`src/rtl/cpu_control_unit.sv`:
```
// Multi-cycle accumulator CPU control unit: fetch/decode/execute FSM driving an external RAM and ALU.
// Optional opcode 4 (Subtract) is enabled by defining CPU_CTRL_SUBT_EN.
module cpu_control_unit #(
    parameter int          ADDR_WIDTH = 14,
    parameter int          DATA_WIDTH = 16,
    parameter int unsigned START_ADDR = 'h100
) (
    input  logic                  clk,
    input  logic                  rst,
    input  logic                  start,
    output logic [ADDR_WIDTH-1:0] mem_addr,
    output logic [DATA_WIDTH-1:0] mem_wdata,
    input  logic [DATA_WIDTH-1:0] mem_rdata,
    output logic                  mem_cs,
    output logic                  mem_we,
    output logic                  mem_oe,
    output logic [DATA_WIDTH-1:0] alu_a,
    output logic [DATA_WIDTH-1:0] alu_b,
    output logic [1:0]            alu_sel,
    input  logic [DATA_WIDTH-1:0] alu_out,
    output logic                  busy,
    output logic                  halted,
    output logic [ADDR_WIDTH-1:0] pc_out,
    output logic [DATA_WIDTH-1:0] ac_out
);

`ifdef CPU_CTRL_SUBT_EN
    localparam bit SUBT_EN = 1'b1;
`else
    localparam bit SUBT_EN = 1'b0;
`endif

    localparam logic [3:0] OP_LOAD  = 4'h1;
    localparam logic [3:0] OP_STORE = 4'h2;
    localparam logic [3:0] OP_ADD   = 4'h3;
    localparam logic [3:0] OP_SUBT  = 4'h4;
    localparam logic [3:0] OP_HALT  = 4'h7;
    localparam logic [3:0] OP_SKIP  = 4'h8;
    localparam logic [3:0] OP_JUMP  = 4'h9;
    localparam logic [3:0] OP_CLEAR = 4'hA;

    typedef enum logic [3:0] {
        IDLE, F_ADDR, F_READ, DECODE, E_ADDR, E_READ, E_ALU, E_WB, E_STORE, HALT
    } state_t;

    state_t                state;
    logic [ADDR_WIDTH-1:0] pc;
    logic [DATA_WIDTH-1:0] ir;
    logic [DATA_WIDTH-1:0] mbr;
    logic [DATA_WIDTH-1:0] ac;
    logic                  cs_q;
    logic                  we_q;
    logic                  oe_q;
    logic [1:0]            alu_sel_q;
    logic [DATA_WIDTH-1:0] alu_a_q;
    logic [DATA_WIDTH-1:0] alu_b_q;
    logic [DATA_WIDTH-1:0] wdata_q;

    logic [3:0]            opcode;
    logic [ADDR_WIDTH-1:0] operand_addr;
    logic                  is_arith;
    logic                  ac_neg;
    logic                  ac_zero;
    logic                  skip_cond;

    assign opcode       = ir[DATA_WIDTH-1 -: 4];
    assign operand_addr = ADDR_WIDTH'(ir[11:0]);
    assign is_arith     = (opcode == OP_ADD) || (SUBT_EN && (opcode == OP_SUBT));
    assign ac_neg       = ac[DATA_WIDTH-1];
    assign ac_zero      = (ac == '0);

    always_comb begin
        skip_cond = 1'b0;
        case (ir[11:10])
            2'b00:   skip_cond = ac_neg;
            2'b01:   skip_cond = ac_zero;
            2'b10:   skip_cond = !ac_neg && !ac_zero;
            default: skip_cond = 1'b0;
        endcase
    end

    always_ff @(posedge clk) begin
        if (rst) begin
            state     <= IDLE;
            pc        <= '0;
            ir        <= '0;
            mbr       <= '0;
            ac        <= '0;
            mem_addr  <= '0;
            cs_q      <= 1'b0;
            we_q      <= 1'b0;
            oe_q      <= 1'b0;
            alu_sel_q <= '0;
            alu_a_q   <= '0;
            alu_b_q   <= '0;
            wdata_q   <= '0;
        end else begin
            cs_q      <= 1'b0;
            we_q      <= 1'b0;
            oe_q      <= 1'b0;
            alu_sel_q <= '0;
            alu_a_q   <= '0;
            alu_b_q   <= '0;
            wdata_q   <= '0;
            unique case (state)
                IDLE: begin
                    if (start) begin
                        pc    <= ADDR_WIDTH'(START_ADDR);
                        state <= F_ADDR;
                    end
                end
                F_ADDR: begin
                    mem_addr <= pc;
                    cs_q     <= 1'b1;
                    oe_q     <= 1'b1;
                    state    <= F_READ;
                end
                F_READ: begin
                    ir    <= mem_rdata;
                    state <= DECODE;
                end
                DECODE: begin
                    pc <= pc + ADDR_WIDTH'(1);
                    case (opcode)
                        OP_LOAD, OP_STORE, OP_ADD:  state <= E_ADDR;
                        OP_SUBT:                    state <= SUBT_EN ? E_ADDR : F_ADDR;
                        OP_SKIP, OP_JUMP, OP_CLEAR: state <= E_WB;
                        OP_HALT:                    state <= HALT;
                        default:                    state <= F_ADDR;
                    endcase
                end
                E_ADDR: begin
                    mem_addr <= operand_addr;
                    cs_q     <= 1'b1;
                    if (opcode == OP_STORE) begin
                        mbr     <= ac;
                        wdata_q <= ac;
                        we_q    <= 1'b1;
                        state   <= E_STORE;
                    end else begin
                        oe_q  <= 1'b1;
                        state <= E_READ;
                    end
                end
                E_READ: begin
                    mbr <= mem_rdata;
                    if (is_arith) begin
                        alu_a_q   <= ac;
                        alu_b_q   <= mem_rdata;
                        alu_sel_q <= (opcode == OP_SUBT) ? 2'b10 : 2'b01;
                        state     <= E_ALU;
                    end else begin
                        state <= E_WB;
                    end
                end
                E_ALU: begin
                    // Result parked in MBR: alu_sel returns to 00 in E_WB, so alu_out is no longer valid there.
                    mbr   <= alu_out;
                    state <= E_WB;
                end
                E_WB: begin
                    case (opcode)
                        OP_LOAD, OP_ADD, OP_SUBT: ac <= mbr;
                        OP_SKIP:  if (skip_cond) pc <= pc + ADDR_WIDTH'(1);
                        OP_JUMP:  pc <= operand_addr;
                        OP_CLEAR: ac <= '0;
                        default:  ;
                    endcase
                    state <= F_ADDR;
                end
                E_STORE: state <= F_ADDR;
                HALT:    state <= HALT;
                default: state <= IDLE;
            endcase
        end
    end

    // Bus strobes are masked by rst so a store caught mid-cycle by reset never commits.
    assign mem_cs    = cs_q && !rst;
    assign mem_we    = we_q && !rst;
    assign mem_oe    = oe_q && !rst;
    assign mem_wdata = rst ? '0 : wdata_q;
    assign alu_a     = rst ? '0 : alu_a_q;
    assign alu_b     = rst ? '0 : alu_b_q;
    assign alu_sel   = rst ? '0 : alu_sel_q;
    assign busy      = !rst && (state != IDLE) && (state != HALT);
    assign halted    = !rst && (state == HALT);
    assign pc_out    = pc;
    assign ac_out    = ac;

endmodule

```
`config.mk`:
```
export PLATFORM = asap7
export DESIGN_NAME = cpu_control_unit
export DESIGN_NICKNAME = d
export VERILOG_FILES = /design/src/rtl/cpu_control_unit.sv
export SDC_FILE = /design/constraint.sdc
export NUM_CORES = 1
export LEC_CHECK = 0
export BUFFER_PORTS_ARGS = -buffer_cell BUFx4_ASAP7_75t_R
export CORE_ASPECT_RATIO = 2
export CORE_UTILIZATION = 25
export CORNER = BC
export DETAILED_ROUTE_END_ITERATION = 10
export PLACE_DENSITY = 0.48
export SKIP_LAST_GASP = 1
export SLEW_MARGIN = 0
export SYNTH_ARGS = -nofsm -noshare
export SYNTH_HDL_FRONTEND = slang
export SYNTH_SLANG_ARGS = --single-unit
```
`constraint.sdc`:
```
# times in ps, capacitances in fF
create_clock -name clk -period 224 [get_ports clk]
set_clock_uncertainty 10 [all_clocks]
set_input_delay 11.2 -clock clk [delete_from_list [all_inputs] [get_ports clk]]
set_output_delay 11.2 -clock clk [all_outputs]
set_load 2 [all_outputs]
```
`asap7_excerpts/config.mk`:
```
# Some lines of asap7/config.mk
# The design's config.mk overrides what is set with ?=.
export DONT_USE_CELLS          = *x1p*_ASAP7* *xp*_ASAP7*
export DONT_USE_CELLS          += SDF* ICG*
export IO_PLACER_H             ?= M4
export IO_PLACER_V             ?= M5
export MIN_ROUTING_LAYER       ?= M2
export MIN_CLK_ROUTING_LAYER   ?= M4
export MAX_ROUTING_LAYER       ?= M7
```
`asap7_excerpts/tech.lef`:
```
# Some lines of asap7/lef/asap7_tech_1x_201209.lef
LAYER M2
  TYPE ROUTING ;
  DIRECTION HORIZONTAL ;
  WIDTH 0.018 ;
  PITCH 0.045 0.036 ;
END M2
LAYER M3
  TYPE ROUTING ;
  DIRECTION VERTICAL ;
  PITCH 0.036 ;
  WIDTH 0.018 ;
END M3
LAYER M4
  TYPE ROUTING ;
  DIRECTION HORIZONTAL ;
  PITCH 0.048 ;
  WIDTH 0.024 ;
END M4
LAYER M5
  TYPE ROUTING ;
  DIRECTION VERTICAL ;
  PITCH 0.048 ;
  WIDTH 0.024 ;
END M5
LAYER M6
  TYPE ROUTING ;
  DIRECTION HORIZONTAL ;
  PITCH 0.064 ;
  WIDTH 0.032 ;
END M6
LAYER M7
  TYPE ROUTING ;
  DIRECTION VERTICAL ;
  PITCH 0.064 ;
  WIDTH 0.032 ;
  TYPE ROUTING ;
  DIRECTION VERTICAL ;
END M7
# Some lines of asap7/lef/asap7sc7p5t_28_R_1x_220121a.lef
SITE asap7sc7p5t
  CLASS CORE ;
  SIZE 0.054 BY 0.270 ;
END asap7sc7p5t
```
`asap7_excerpts/setRC.tcl`:
```
# Some lines of asap7/setRC.tcl
# kohm/um and fF/um, for estimates until the routed wires are extracted.
set_layer_rc -layer M2 -resistance 4.62311E-02 -capacitance 1.84542E-01
set_layer_rc -layer M3 -resistance 3.63251E-02 -capacitance 1.53955E-01
set_layer_rc -layer M4 -resistance 2.03083E-02 -capacitance 1.89434E-01
set_layer_rc -layer M5 -resistance 1.93005E-02 -capacitance 1.71593E-01
set_layer_rc -layer M6 -resistance 1.18619E-02 -capacitance 1.76146E-01
set_layer_rc -layer M7 -resistance 1.25311E-02 -capacitance 1.47030E-01
set_wire_rc -signal -resistance 3.23151E-02 -capacitance 1.73323E-01
set_wire_rc -clock -resistance 5.13971E-02 -capacitance 1.44549E-01
```
`asap7_excerpts/cells.lib`:
```
/* An excerpt, not the whole library; the values are those that the flow read. Cells: for some kinds
   of gate, the type with the most instances after synthesis of run 1. Some cells of the worst setup
   path after layout of run 1 are included. Delay tables are given for some arcs of that path, cut
   to the rows and columns near its slews and loads. Further tables are examples, with their first
   few index points only. All files have the units and conditions of the first. Everything else is
   left out. */
/* asap7/lib/NLDM/asap7sc7p5t_AO_RVT_FF_nldm_211120.lib.gz */
library (asap7sc7p5t_AO_RVT_FF_nldm_211120) {
  delay_model : table_lookup;
  capacitive_load_unit (1,ff);
  leakage_power_unit : "1pW";
  time_unit : "1ps";
  voltage_unit : "1V";
  nom_temperature : 0;
  nom_voltage : 0.77;
  operating_conditions (PVT_0P77V_0C) {
    process : 1;
    temperature : 0;
    voltage : 0.77;
  }
  cell (AO21x1_ASAP7_75t_R) {
    area : 0.08748;
    leakage_power () {
      value : 82.0151;
    }
    pin (Y) {
      direction : output;
      function : "(A1 * A2) + (B)";
    }
    pin (A1) {
      direction : input;
      capacitance : 0.620008;
    }
    pin (A2) {
      direction : input;
      capacitance : 0.634173;
    }
    pin (B) {
      direction : input;
      capacitance : 0.634463;
    }
  }
}
/* asap7/lib/NLDM/asap7sc7p5t_INVBUF_RVT_FF_nldm_220122.lib.gz */
library (asap7sc7p5t_INVBUF_RVT_FF_nldm_211120) {
  lu_table_template (delay_template_7x7_x1) {
    variable_1 : input_net_transition;
    variable_2 : total_output_net_capacitance;
  }
  cell (BUFx2_ASAP7_75t_R) {
    area : 0.0729;
    pin (Y) {
      direction : output;
      function : "A";
      timing () {
        related_pin : "A";
        timing_sense : positive_unate;
        timing_type : combinational;
        cell_rise (delay_template_7x7_x1) {
          index_1 ("5, 10");
          index_2 ("1.44, 2.88");
          values ( \
            "12.833, 15.1458", \
            "14.375, 16.6819" \
          );
        }
      }
    }
    pin (A) {
      direction : input;
      capacitance : 0.577042;
    }
  }
  cell (BUFx3_ASAP7_75t_R) {
    area : 0.08748;
    pin (Y) {
      direction : output;
      function : "A";
      timing () {
        related_pin : "A";
        timing_sense : positive_unate;
        timing_type : combinational;
        cell_rise (delay_template_7x7_x1) {
          index_1 ("5, 10");
          index_2 ("5.76, 11.52, 23.04");
          values ( \
            "16.1685, 21.4832, 31.7658", \
            "17.6644, 22.9715, 33.2555" \
          );
        }
      }
    }
    pin (A) {
      direction : input;
      capacitance : 0.693513;
    }
  }
  cell (BUFx6f_ASAP7_75t_R) {
    area : 0.1458;
    pin (Y) {
      direction : output;
      function : "A";
      timing () {
        related_pin : "A";
        timing_sense : positive_unate;
        timing_type : combinational;
        cell_rise (delay_template_7x7_x1) {
          index_1 ("5, 10, 20");
          index_2 ("2.88, 5.76, 11.52, 23.04, 46.08, 92.16");
          values ( \
            "11.1796, 12.8783, 15.8158, 21.211, 31.6714, 52.4367", \
            "12.7552, 14.4453, 17.3573, 22.7503, 33.1754, 54.0266", \
            "15.2904, 17.0001, 19.9247, 25.3504, 35.7968, 56.5456" \
          );
        }
      }
    }
    pin (A) {
      direction : input;
      capacitance : 1.33316;
    }
  }
  cell (INVx1_ASAP7_75t_R) {
    area : 0.04374;
    leakage_power () {
      value : 32.6162;
    }
    pin (Y) {
      direction : output;
      function : "!A";
    }
    pin (A) {
      direction : input;
      capacitance : 0.683716;
    }
  }
}
/* asap7/lib/NLDM/asap7sc7p5t_SIMPLE_RVT_FF_nldm_211120.lib.gz */
library (asap7sc7p5t_SIMPLE_RVT_FF_nldm_250407) {
  lu_table_template (delay_template_7x7) {
    variable_1 : input_net_transition;
    variable_2 : total_output_net_capacitance;
  }
  power_lut_template (power_template_7x7) {
    variable_1 : input_transition_time;
    variable_2 : total_output_net_capacitance;
  }
  cell (AND2x2_ASAP7_75t_R) {
    area : 0.08748;
    cell_leakage_power : 91.3895;
    leakage_power () {
      value : 91.3895;
    }
    pin (Y) {
      direction : output;
      function : "(A * B)";
    }
    pin (A) {
      direction : input;
      capacitance : 0.565527;
    }
    pin (B) {
      direction : input;
      capacitance : 0.577011;
    }
  }
  cell (AND2x4_ASAP7_75t_R) {
    area : 0.1458;
    pin (Y) {
      direction : output;
      function : "(A * B)";
      timing () {
        related_pin : "B";
        timing_sense : positive_unate;
        timing_type : combinational;
        cell_rise (delay_template_7x7) {
          index_1 ("40, 80, 160");
          index_2 ("2.88, 5.76");
          values ( \
            "21.4356, 23.9774", \
            "25.8018, 28.368", \
            "31.0228, 33.8" \
          );
        }
      }
    }
    pin (A) {
      direction : input;
      capacitance : 1.12829;
    }
    pin (B) {
      direction : input;
      capacitance : 1.0873;
    }
  }
  cell (NOR2x1_ASAP7_75t_R) {
    area : 0.08748;
    cell_leakage_power : 45.8729;
    leakage_power () {
      value : 45.8729;
    }
    pin (Y) {
      direction : output;
      function : "(!A * !B)";
      internal_power () {
        related_pin : "B";
        rise_power (power_template_7x7) {
          index_1 ("5, 10, 20");
          index_2 ("0.72, 1.44, 2.88");
          values ( \
            "0.582777, 0.596245, 0.607077", \
            "0.567803, 0.578972, 0.593691", \
            "0.565157, 0.570824, 0.580211" \
          );
        }
      }
    }
    pin (A) {
      direction : input;
      capacitance : 1.08944;
    }
    pin (B) {
      direction : input;
      capacitance : 1.10419;
    }
  }
}
/* asap7/lib/NLDM/asap7sc7p5t_SEQ_RVT_FF_nldm_220123.lib */
library (asap7sc7p5t_SEQ_RVT_FF_nldm_220123) {
  lu_table_template (delay_template_7x7) {
    variable_1 : input_net_transition;
    variable_2 : total_output_net_capacitance;
  }
  power_lut_template (passive_power_template_7x1) {
    variable_1 : input_transition_time;
  }
  cell (DFFHQNx1_ASAP7_75t_R) {
    area : 0.2916;
    leakage_power () {
      value : 150.698;
    }
    pin (QN) {
      direction : output;
      function : "IQN";
    }
    pin (CLK) {
      direction : input;
      capacitance : 0.52201;
      internal_power () {
        when : "(!D * !QN)";
        fall_power (passive_power_template_7x1) {
          index_1 ("5, 10");
          values ( \
            "0.729938, 0.724046" \
          );
        }
      }
    }
    pin (D) {
      direction : input;
      capacitance : 0.62135;
    }
    ff (IQN,IQNN) {
      clocked_on : "CLK";
      next_state : "!D";
    }
  }
  cell (DFFHQNx2_ASAP7_75t_R) {
    area : 0.30618;
    pin (QN) {
      direction : output;
      function : "IQN";
      timing () {
        related_pin : "CLK";
        timing_sense : non_unate;
        timing_type : rising_edge;
        cell_rise (delay_template_7x7) {
          index_1 ("5, 10");
          index_2 ("1.44, 2.88");
          values ( \
            "39.372, 43.2268", \
            "40.9389, 44.7913" \
          );
        }
      }
    }
    pin (CLK) {
      direction : input;
      capacitance : 0.521959;
    }
    pin (D) {
      direction : input;
      capacitance : 0.621553;
    }
    ff (IQN,IQNN) {
      clocked_on : "CLK";
      next_state : "!D";
    }
  }
}
```
; Yosys cells after proc, flatten, opt, wreduce, memory -nomap -nowiden
; Memory sizes are Yosys's and may differ from the RTL's. A register that Yosys moved wholly into a read port is not among the register bits.
; Cells that the tools add are included.
[word_totals]
ff_bits = 133
rom_bits = 64
inputBits = 35
out_inout_bits = 99
word_cells = 93
n_memories = 1
[op_classes]
addsub = 1
n_eq_ne = 23
muxes = 24
n_bitwise = 4
reduce_logical = 27
[memory_table]
columns = memory, depth, word_bits, read_ports, rd_ports_with_merged_regs, write_ports, line
row1 = (name not given), 16, 4, 1, 1, 0, 124  ; case (opcode)
[ops]
columns = op, n
row1 = $mux 16, 4
row2 = $pmux 14 s2, 2
row3 = $pmux 16 s3, 1
row4 = $pmux 14 s3, 1
row5 = $pmux 4 s9, 1
row6 = $pmux 16 s2, 1
row7 = $mux 14, 2
row8 = $eq 4x3->1 const B, 5
row9 = $eq 4x4->1 const B, 5
row10 = $eq 4x2->1 const B, 4
row11 = $logic_not 16->1, 1
row12 = $mux 4, 4
row13 = $add 14x1->14 const B, 1
row14 = $reduce_or 3->1, 3
row15 = $eq 4x1->1 const B, 2
row16 = $logic_and 1x1->1, 7
row17 = $reduce_bool 3->1, 2
row18 = $reduce_or 2->1, 3
row19 = $logic_not 4->1, 1
row20 = $mux 1, 4
row21 = $mux 2, 2
row22 = $ne 2x2->1 const B, 2
row23 = $ne 4x4->1 const B, 1
row24 = $not 1->1, 4
row25 = 12 further kinds, 16

; Depth between registers and ports, before layout
; Gate-level depths: netlist of run 1.
[depth]
depth_word = 7
mapped_depth = 9
depth_no_buf = 7

; Worst setup path before layout of run 1
; OpenSTA, ideal clock, no wires.
[synth_path]
path_type = register -> register
start = register pc[0], in the netlist pc_out[0]
end = register pc[13], in the netlist pc_out[13]
setup_time_ps = 15.3
t_arrival_ps = 209.5
required_ps = 198.7
setup_slack_ps = -10.8
path_stages_with_launch = 7
path_buffers = 0
period_less_slack_ps = 234.8
cell_sequence = DFFHQNx1 -> OR4x2 -> OR4x2 -> OR4x1 -> INVx2 -> AND5x1 -> AO32x2
[synth_via]
elab_chain_cells = 4
[synth_lines]
columns = item, line
row1 = start: declaration, 47  ; logic [ADDR_WIDTH-1:0] pc;
row2 = start signal: assignment, 108  ; pc <= ADDR_WIDTH'(START_ADDR);
row3 = start signal: assignment, 123  ; pc <= pc + ADDR_WIDTH'(1);
row4 = start signal: assignment, 164  ; OP_SKIP: if (skip_cond) pc <= pc + ADDR_WIDTH'(1);
row5 = $add 14x1->14 (*), "123, 164"
row6 = $mux 14, 164
row7 = $pmux 14 s2, 162  ; case (opcode)
row8 = $pmux 14 s3 (*), 105  ; unique case (state)
; Every way passes the cells marked *; elsewhere a longest branch is shown, timed or not. The select of a mux whose other input is x is not followed.
; A chain may end at the register's enable or synchronous reset.

; Final worst setup path of run 1
[layout_path]
start = register state[1]
end = register alu_b_q[9]
[layout_via]
elab_chain_cells = 3
[layout_lines]
columns = item, line
row1 = start: declaration, 46  ; state_t state;
row2 = start signal: assignment, 126  ; OP_SUBT: state <= SUBT_EN ? E_ADDR : F_ADDR;
row3 = $eq 4x3->1, 105
row4 = $not 1->1 (no source line), -
row5 = $reduce_or 3->1 (no source line), -
row6 = end signal: assignment, 149  ; alu_b_q <= mem_rdata;
row7 = end: declaration, 56  ; logic [DATA_WIDTH-1:0] alu_b_q;
; Every way passes these cells.

; Cells and area after synthesis of run 1, for the excerpt's cell types
[synth_cell_usage]
columns = cell, n, area_um2
row1 = DFFHQNx1, 137, 39.949
row2 = NOR2x1, 98, 8.573
row3 = INVx1, 78, 3.412
row4 = AND2x2, 56, 4.899
row5 = AO21x1, 50, 4.374
row6 = BUFx2, 50, 3.645
row7 = BUFx3, 5, 0.437
row8 = types not in the excerpt (24), 260, 27.731
row9 = all cells, 734, 93.020

; Cell delays on the worst setup path of the routed design of run 1
; With extracted wires. A load is pins plus wire; the timer also models wire resistance, so a delay can differ from the table's value at that load.
[layout_launch]
path_type = register -> register
launch_clock_arrival_ps = 59.2
[layout_arcs]
columns = cell, pins, edge_in_out, wire_delay_in_ps, input_slew_ps, fanout, output_load_fF, arc_delay_ps, out_arrival_ps
row1 = DFFHQNx2, CLK->QN, rise->rise, 0.0, 9.3, 2, 2.62, 43.8, 103.1
row2 = BUFx6f, A->Y, rise->rise, 0.2, 19.2, 2, 3.31, 15.2, 118.5
row3 = BUFx3, A->Y, rise->rise, 0.1, 7.1, 17, 16.79, 21.8, 140.4
row4 = AND2x4, B->Y, rise->rise, 3.1, 41.8, 3, 2.35, 21.1, 164.6
row5 = AND5x1, C->Y, rise->rise, 0.2, 8.3, 1, 1.35, 30.4, 195.1
row6 = BUFx6f, A->Y, rise->rise, 0.0, 16.5, 33, 26.44, 18.7, 213.9
row7 = AND2x2, B->Y, rise->rise, 14.0, 53.8, 1, 0.72, 22.5, 250.4
row8 = BUFx2, A->Y, rise->rise, 0.1, 7.5, 1, 0.70, 12.4, 262.9
[layout_capture]
t_arrival_ps = 262.9
required_ps = 261.8
setup_slack_ps = -1.2

==> results of run 1 <==
==> flip-flops by register name (all words and copies together), names as in the netlist, named ones only <==
register,cells
ac_out,16
alu_a_q,16
alu_b_q,16
ir,16
mbr,16
wdata_q,16
mem_addr,14
pc_out,14
state,4
alu_sel_q,2
cs_q,1
oe_q,1
we_q,1
==> stage by stage <==
stage | area (sq um) | power (mW)
6_report | 131 | 2.92
5_1_grt | 131 | 2.98
4_1_cts | 130 | 2.93
3_5_place_dp | 115 | 1.40
3_3_place_gp | 115 | 1.40
2_1_floorplan | 93.0 | 1.28
==> repair_timing <==
item | CTS | global route
pin swaps | 3 | 3
setup buffers | 5 | 2
hold buffers | 69 | 0
endpoints found under the setup margin | 2 | 24
cloned | 2 | 1
resized for setup | 8 | 7
hold endpoints to repair | 60 | 0
==> layout make-up <==
class / instances / area [sq um]
Tap cell: 200 / 5.83
Timing Repair Buffer: 283 / 26.6
Tie cell: 1 / 0.0437
Fill cell: 1766 / 237
Clock inverter: 4 / 0.350
Multi-Input combinational cell: 464 / 46.2
Inverter: 79 / 3.50
Clock buffer: 28 / 8.09
Sequential cell: 137 / 40.0
==> power breakdown <==
part | internal (mW) | total [mW] | switching, mW
combinational | 0.196 | 0.409 | 0.212
clock | 1.05 | 1.50 | 0.455
sequential | 0.989 | 1.01 | 0.0250
==> synth_stat cells, drive strengths merged <==
library cell / count
AO31: 1
AND3: 26
OA211: 35
OA31: 1
INV: 79
AND5: 4
DFFHQN: 137
OR4: 22
AO221: 14
AO32: 37
OA21: 25
OR3: 17
NOR2: 98
TIELO: 1
NAND3: 1
AND4: 8
BUF: 55
AOI21: 16
OR2: 18
OAI21: 6
AO21: 50
AND2: 56
NAND2: 27
==> routing by layer <==
metal  share of wire, %  track usage (%)  vias to the layer above
M1                    -                -                     3021
M2                   36             15.2                     4206
M3                   54             17.3                      367
M4                  7.5             2.51                       74
M5                  2.8             2.21                        0
M6                    0                0                        0
M7                    0                0                        -
==> logic make-up (layout without fill, tap and decap cells) <==
| kind of cell | count (synthesis) | after routing | share of synthesized area [%] |
|---|---|---|---|
| other | 1 | 1 | 0.0470 |
| and+or+nand+nor | 277 | 277 | 26.9 |
| buffers and inverters | 134 | 394 | 8.12 |
| AOI/OAI and AO/OA | 185 | 187 | 22.0 |
| DFF | 137 | 137 | 42.9 |
==> worst max-delay path, stage by stage (launching register included) <==
cell and delay [ps]:
DFFHQNx2 44, BUFx6f 15, BUFx3 22, AND2x4 21
AND5x1 30, BUFx6f 19, AND2x2 23, BUFx2 12
==> worst paths after layout <==
path	endpoint	slack [ps]	cells after the start
worst max-delay path	alu_b_q[9]	-1	7
worst max register to register	alu_b_q[9]	-1	7
worst min-delay path	cs_q	1	4
worst min register to register	mem_addr[3]	26	1
==> qor.yml, run 1 <==
outcome: "finished with violations"
violations: "negative setup slack"
tns_ps: -1.18
pre_cts_ws_ps: -1.33
hpwl_um: 2110
drv_slew: 0
grt_overflow: 0
power_density_nw_per_um2: 22400
die_height_um: 29.3
fin_crit_sh_pct: 101
cts_buffers: 17
wl_m2_um: 1050
nets: 1018
cts_sinks: 137
yosysUniqueCellTypes: 31
critPathMaxFanout: 33
ir_drop_v: 0.00763
core_sq_um: 367
worstSkewPairLatency_ps: 62
synth_top_area_cell: "DFFHQNx1"
dp.cells: 1085
synthCells: 734
clk_path_buf_depth: 2
drv_cap: 0
critPathKind: "reg2reg"
drc: 0
avgSynthCellArea_sq_um: 0.127
rows: 100
whs_ps: 1.47
drtAntennaViolNets: 0
synth_area_leaders: "DFFHQNx1 (43%), NOR2x1 (9.2%), AND2x2 (5.3%)"
synth-seq-cells: 137
drt-pass1-iter-count: 4
drive_gt1_share_pct: 47.0
syn-num-nets: 769
initial_core_util_pct: 25.3
worst_pin_slew_ps: 109
syn2layout_area_growth_pct: 40.4
setup_slack_ps: -1.18
rr_startpoint: "state[1]"
dieWidth_um: 15.6
p_leak_nw: 92.1
seq_area_frac_synth_pct: 42.9
drt_iter0_drc: 192
dr_wl_m4_um: 220
setup_viol: 1
synth_top_area_share_pct: 42.9
end_kind: "register"
layout_min_cycle_time_ps: 225
rsz0062_at_grt: "true"
grt_pass1_wl_um: 4250
fmax_mhz: 4440
startpoint: "state[1]"
grt_pass1_vias: 7202
slew_headroom_pct: 66.0
n_antenna_cell: 0
layout.cells.non_filler: 1196
io_buffers: 133
vias: 7668
hold_start: "rst"
routed_wl_um: 2930
hold_viol_final: 0
grt_max_degree: 48
final_common_cell: "DFFHQNx1"
grt_usage_pct: 7.70
fp.dieArea_sq_um: 458
root_buffer: "BUFx8"
final_cell_mix: "DFFHQNx1 (135), BUFx4 (131), NOR2x1 (97)"
wl_per_cell_um: 2.45
htree_levels: 4
postLayoutCoreUtil_pct: 35.5
place_congestion: 0.559
syn_area_sq_um: 93.0
critical_path_arrival_ps: 263
worstHoldPathType: "in2reg"
tritoncts: "built"
crit_required_ps: 262
cts.clk_slew.worst_paths_ps: 10
ioPinCount: 134
m3_length_um: 1580
vias_per_cell: 6.41
yosys_warnings: 1
worst_setup_path_start_kind: "register"
(Power assumes the default switching activity.)
==> inputs of run 2 (changes only) <==
--- a/config.mk
+++ b/config.mk
@@ -5,7 +5,7 @@
 export SDC_FILE = /design/constraint.sdc
 export NUM_CORES = 1
 export LEC_CHECK = 0
-export BUFFER_PORTS_ARGS = -buffer_cell BUFx4_ASAP7_75t_R
+export BUFFER_PORTS_ARGS = -buffer_cell BUFx3_ASAP7_75t_R
 export CORE_ASPECT_RATIO = 2
 export CORE_UTILIZATION = 25
 export CORNER = BC
==> run 2 against run 1 <==
Effect of this change:
- the run now ends clean
- sequential share of layout area up 0.34 points
- register-to-register slack improved by 3 ps
- via count up 1.4%
- critical path depth shrank 1
- highest routed layer unchanged
- critical endpoint is now pc_out[13]
- non-clock buffer count is 26 higher
- design area decreased by 1.1%
==> qor.yml, run 2 (synthesis results as in run 1) <==
outcome: "complete, no violations"
ff_latch_area_sq_um: 40.0  # unchanged
crit_required_ps: 268  # +7 ps
layout.cells.non_filler: 1222  # +2.2%
critPathMaxFanout: 5  # -85%
cts_buffers: 17  # unchanged
worstHoldPathType: "in2reg"
critical_path_arrival_ps: 266  # +3 ps
drv_slew: 0  # unchanged
io_buffers: 133  # unchanged
postLayoutCoreUtil_pct: 35.2  # -0.39 points
multiInputGateArea_sq_um: 46.1  # -0.22%
wl_per_cell_um: 2.39  # -2.5%
grt_pass1_wl_um: 4180  # -1.7%
end_kind: "register"
slew_headroom_pct: 65.9  # about the same
switching_share_pct: 25.3  # +1.6 points
grt_overflow: 0  # unchanged
fill_cells: 1819  # +3.0%
worst_setup_path_start_kind: "register"
combPwrFrac_pct: 14.8  # +0.8 points
power_density_nw_per_um2: 21300  # -5.1%
initial_core_util_pct: 25.3  # unchanged
cts.clk_slew.worst_paths_ps: 10  # about the same
layout_min_cycle_time_ps: 222  # -3.29 ps
grt_pass1_vias: 7254  # +0.72%
ioPinCount: 134  # unchanged
pre_cts_ws_ps: 1.60  # +2.93 ps
dr_wl_m4_um: 190  # -14%
drv_cap: 0  # unchanged
seqPwrFrac_pct: 36.9  # +2.2 points
tritoncts: "built"
worstSkewPairLatency_ps: 60  # -2 ps
core_sq_um: 367  # unchanged
p_leak_nw: 90.7  # -1.4%
ir_drop_v: 0.00853  # +12%
fin_area_sq_um: 129  # -1.1%
p_clk_share_pct: 48.2  # -3.2 points
critPathKind: "reg2reg"
dp.cells: 1082  # -0.28%
routed_wl_um: 2920  # -0.41%
fmax_mhz: 4510  # +1.5%
die_height_um: 29.3  # unchanged
power_mw: 2.75  # -6.1%
nets: 1044  # +2.6%
n_antenna_cell: 0  # unchanged
tns_ps: 0  # +1.18 ps
place_congestion: 0.551  # -1.4%
hpwl_um: 2090  # -1.0%
rsz0062_at_grt: "true"
wl_m2_um: 1050  # -0.76%
setup_viol: 0  # -1
cts_sinks: 137  # unchanged
root_buffer: "BUFx8"
rows: 100  # unchanged
clk_path_buf_depth: 2  # unchanged
m3_usage_pct: 17.3  # about the same
grt_max_degree: 46  # -4.2%
hold_viol_final: 0  # unchanged
busiest_layer: "M3"
placedInstanceArea_sq_um: 113  # -2.1%
drive_gt1_share_pct: 48.4  # +1.4 points
grt_usage_pct: 7.55  # -0.15 points
p_sw_mw: 0.695  # +0.40%
final_common_cell: "BUFx3"
use_m4_pct: 2.31  # -0.20 points
whs_ps: 2.72  # +1.25 ps
htree_levels: 4  # unchanged
syn2layout_area_growth_pct: 38.8
drt_iter0_drc: 158  # -18%
drc: 0  # unchanged
fp.dieArea_sq_um: 458  # unchanged
grtUsagem2_pct: 14.5  # -0.61 points
vias: 7779  # +1.4%
fin_crit_sh_pct: 99.1  # -1.5 points
dieWidth_um: 15.6  # unchanged
internal_power_mw: 2.05  # -8.1%
setup_slack_ps: 2.11  # +3.29 ps
drtAntennaViolNets: 0  # unchanged
worst_pin_slew_ps: 109  # +0.108 ps
vias_per_cell: 6.37  # -0.71%
m3_length_um: 1600  # +1.6%
drt-pass1-iter-count: 4  # unchanged
final_cell_mix: "BUFx3 (203), DFFHQNx1 (135), NOR2x1 (98)"
## run 2: final cells by class
cell class | count | share of cell area (%)
Multi-Input combinational cell | 464 | 35.7
Sequential cell | 137 | 31.0
Timing Repair Buffer | 309 | 20.4
Clock buffer | 25 | 5.23
Tap cell | 200 | 4.52
Inverter | 79 | 2.72
Clock inverter | 7 | 0.474
Tie cell | 1 | 0.0339
## run 2: metal layers
metal / vias up / share of wire [%]
M4: 67 / 6.5
M7: - / 0
M2: 4275 / 36
M1: 3073 / -
M5: 0 / 2.8
M3: 364 / 55
M6: 0 / 0
## run 2: final timing paths
path                      from     endpoint  slack [ps]  cells past startpoint
setup / recovery     pc_out[1]   pc_out[13]           2                      6
hold / removal    mem_rdata[8]        ir[8]           3                      5
setup reg to reg     pc_out[1]   pc_out[13]           2                      6
hold reg to reg    mem_addr[6]  mem_addr[6]          26                      1
## run 2: repair_timing
action / in CTS / in global routing
gates resized for setup: 2 / 8
setup buffers: 4 / 7
pin swaps: 2 / 5
hold endpoints to repair: 73 / 0
setup endpoints to repair: 2 / 10
cloned: 1 / 2
hold buffers: 94 / 0
## run 2: worst max-delay path, stage by stage, from the launching register on
cell	delay, ps
DFFHQNx1	46
OR4x2	35
OR4x2	33
OR4x1	31
OR2x2	20
AO21x1	14
AO32x2	26
## run 2: power by group through the flow
stage                     Clock (mW)  Combinational, mW  Sequential, mW
after floorplan                    0              0.243            1.04
after detailed placement           0              0.354            1.04
after CTS                       1.34              0.398            1.01
after global placement             0              0.354            1.04
after global routing            1.37              0.426            1.01
final                           1.32              0.408            1.01
==> inputs of run 3 (changes only) <==
--- a/config.mk
+++ b/config.mk
@@ -11,6 +11,7 @@
 export CORNER = BC
 export DETAILED_ROUTE_END_ITERATION = 10
 export PLACE_DENSITY = 0.48
+export REMOVE_ABC_BUFFERS = 1
 export SKIP_LAST_GASP = 1
 export SLEW_MARGIN = 0
 export SYNTH_ARGS = -nofsm -noshare
==> run 3 against run 2 <==
Effect of this change:
- sequential cell count unchanged
- first-iteration DRC count decreased by 8.9%
- critical path type unchanged
- count of clock-buffer cells in the layout decreased by 5
- cell count increased by 0.41%
- fmax decreased by 0.46%
- sequential power about the same
- utilization increased by 0.48 points
- clock power increased by 4%
==> qor.yml, run 3 (synthesis results as in run 1) <==
outcome: "complete, no violations"
root_buffer: "BUFx8"
worst_pin_slew_ps: 79.5  # -29.5 ps
drc: 0  # unchanged
place_congestion: 0.573  # +3.9%
cts_sinks: 137  # unchanged
n_antenna_cell: 0  # unchanged
wl_per_cell_um: 2.37  # -0.78%
clk_path_buf_depth: 2  # unchanged
syn2layout_area_growth_pct: 40.7
drv_slew: 0  # unchanged
crit_top_cell: "OR4x2"
grt_usage_pct: 7.68  # +0.13 points
vias: 7764  # -0.19%
routed_wl_um: 2910  # -0.38%
postLayoutCoreUtil_pct: 35.6  # +0.48 points
initial_core_util_pct: 25.3  # unchanged
drive_gt1_share_pct: 48.9  # +0.45 points
critPathKind: "reg2reg"
vias_per_cell: 6.33  # -0.60%
setup_viol: 0  # unchanged
io_buffers: 133  # unchanged
hpwl_um: 2090  # about the same
path_cells: "OR4x2 > OR4x2 > OR4x1 > INVx2 > AND5x1 > AO32x2"
crit_required_ps: 263  # -5 ps
final_common_cell: "BUFx3"
grt_overflow: 0  # unchanged
worstHoldPathType: "in2reg"
m3_usage_pct: 17.6  # +0.33 points
crit_path_max_incr_delay_ps: 39  # -6 ps
whs_ps: 5.81  # +3.08 ps
die_height_um: 29.3  # unchanged
tritoncts: "built"
slew_headroom_pct: 75.1  # +9.2 points
worstSkewPairLatency_ps: 61  # about the same
grtUsagem2_pct: 14.7  # +0.20 points
grt_max_degree: 33  # -28%
end_kind: "register"
path_buf_inv: 1  # +1
fin_crit_sh_pct: 99.5  # +0.45 points
drv_cap: 0  # unchanged
busiest_layer: "M3"
drt-pass1-iter-count: 4  # unchanged
multiInputGateArea_sq_um: 46.5  # +0.73%
drt_iter0_drc: 144  # -8.9%
grt_pass1_vias: 7311  # +0.79%
dp.cells: 1093  # +1.0%
rows: 100  # unchanged
fill_cells: 1812  # -0.38%
core_sq_um: 367  # unchanged
cts_buffers: 17  # unchanged
critPathMaxFanout: 5  # unchanged
hold_viol_final: 0  # unchanged
layout_min_cycle_time_ps: 223  # +1.02 ps
htree_levels: 4  # unchanged
drtAntennaViolNets: 0  # unchanged
ioPinCount: 134  # unchanged
dieWidth_um: 15.6  # unchanged
power_density_nw_per_um2: 21400  # +0.77%
cp_slowest_cell: "OR4x2"
critPathTopFamily: "simple AND/OR/NAND/NOR gates"
cts.clk_slew.worst_paths_ps: 10  # about the same
layout.cells.non_filler: 1227  # +0.41%
nets: 1049  # +0.48%
fmax_mhz: 4490  # -0.46%
fp.dieArea_sq_um: 458  # unchanged
grt_pass1_wl_um: 4230  # +1.4%
use_m4_pct: 2.11  # -0.20 points
final_cell_mix: "BUFx3 (202), DFFHQNx1 (135), NOR2x1 (97)"
worst_setup_path_start_kind: "register"
p_leak_nw: 92.5  # +1.9%
ir_drop_v: 0.00595  # -30%
critical_path_arrival_ps: 262  # -4 ps
ff_latch_area_sq_um: 40.0  # unchanged
rsz0062_at_grt: "true"
[run 3: cell types whose count changed in the layout (fill, tap and decap cells not counted), sizes merged]
cell     before  now
BUF         334  333
INV          86   89
OA21         25   26
CKINVDC       0    2
[run 3: report_power, final]
group	leakage (nW)	internal [mW]	switching [mW]
clock network	7.48	0.870	0.501
registers	22.6	0.987	0.0278
logic	62.4	0.200	0.218
[run 3: through the flow]
stage | setup TNS [ps] | total power, mW | instance area [sq um] | setup slack [ps]
floorplan | -6068 | 1.24 | 88.9 | -80.2
global placement | -4.29 | 1.40 | 114 | -2.73
detailed placement | -10.7 | 1.40 | 114 | -4.26
CTS | -0.452 | 2.82 | 130 | -0.452
global route | -5.13 | 2.87 | 131 | -2.75
finish | 0 | 2.80 | 131 | 1.09
[run 3: tightest hold or removal path, delay by kind of cell]
family | cells | cell delay, ps
buf+inv | 5 | 61
simple gates | 1 | 14
[run 3: layout make-up]
cell class / count / share of cell area, %
tie cells: 1 / 0.0334
flip-flops and latches: 137 / 30.5
well taps: 200 / 4.46
clock inverters: 12 / 1.25
inverters: 79 / 2.67
repair buffers: 313 / 20.7
multi-input cells: 465 / 35.5
clock buffers: 20 / 4.90
[run 3: routing by layer]
layer / wire length, um / share of wire, %
M4: 190 / 6.5
M3: 1600 / 55
M5: 95 / 3.3
M6: 0 / 0
M7: 0 / 0
M2: 1030 / 35
[run 3: path summary, 6_finish.rpt]
kind	startpoint	endpoint	slack, ps	cells after the start
worst min-delay path	mem_rdata[4]	alu_b_q[4]	6	6
worst max register to register	pc_out[1]	pc_out[13]	1	6
worst max-delay path	pc_out[1]	pc_out[13]	1	6
worst min register to register	mem_addr[2]	mem_addr[2]	26	1
[run 3: timing repair]
action | CTS | global route
resized for setup | 14 | 9
hold endpoints to repair | 71 | 0
pin swaps | 5 | 5
endpoints found under the setup margin | 7 | 20
setup buffers | 6 | 1
hold buffers | 91 | 0
gates cloned | 3 | 1
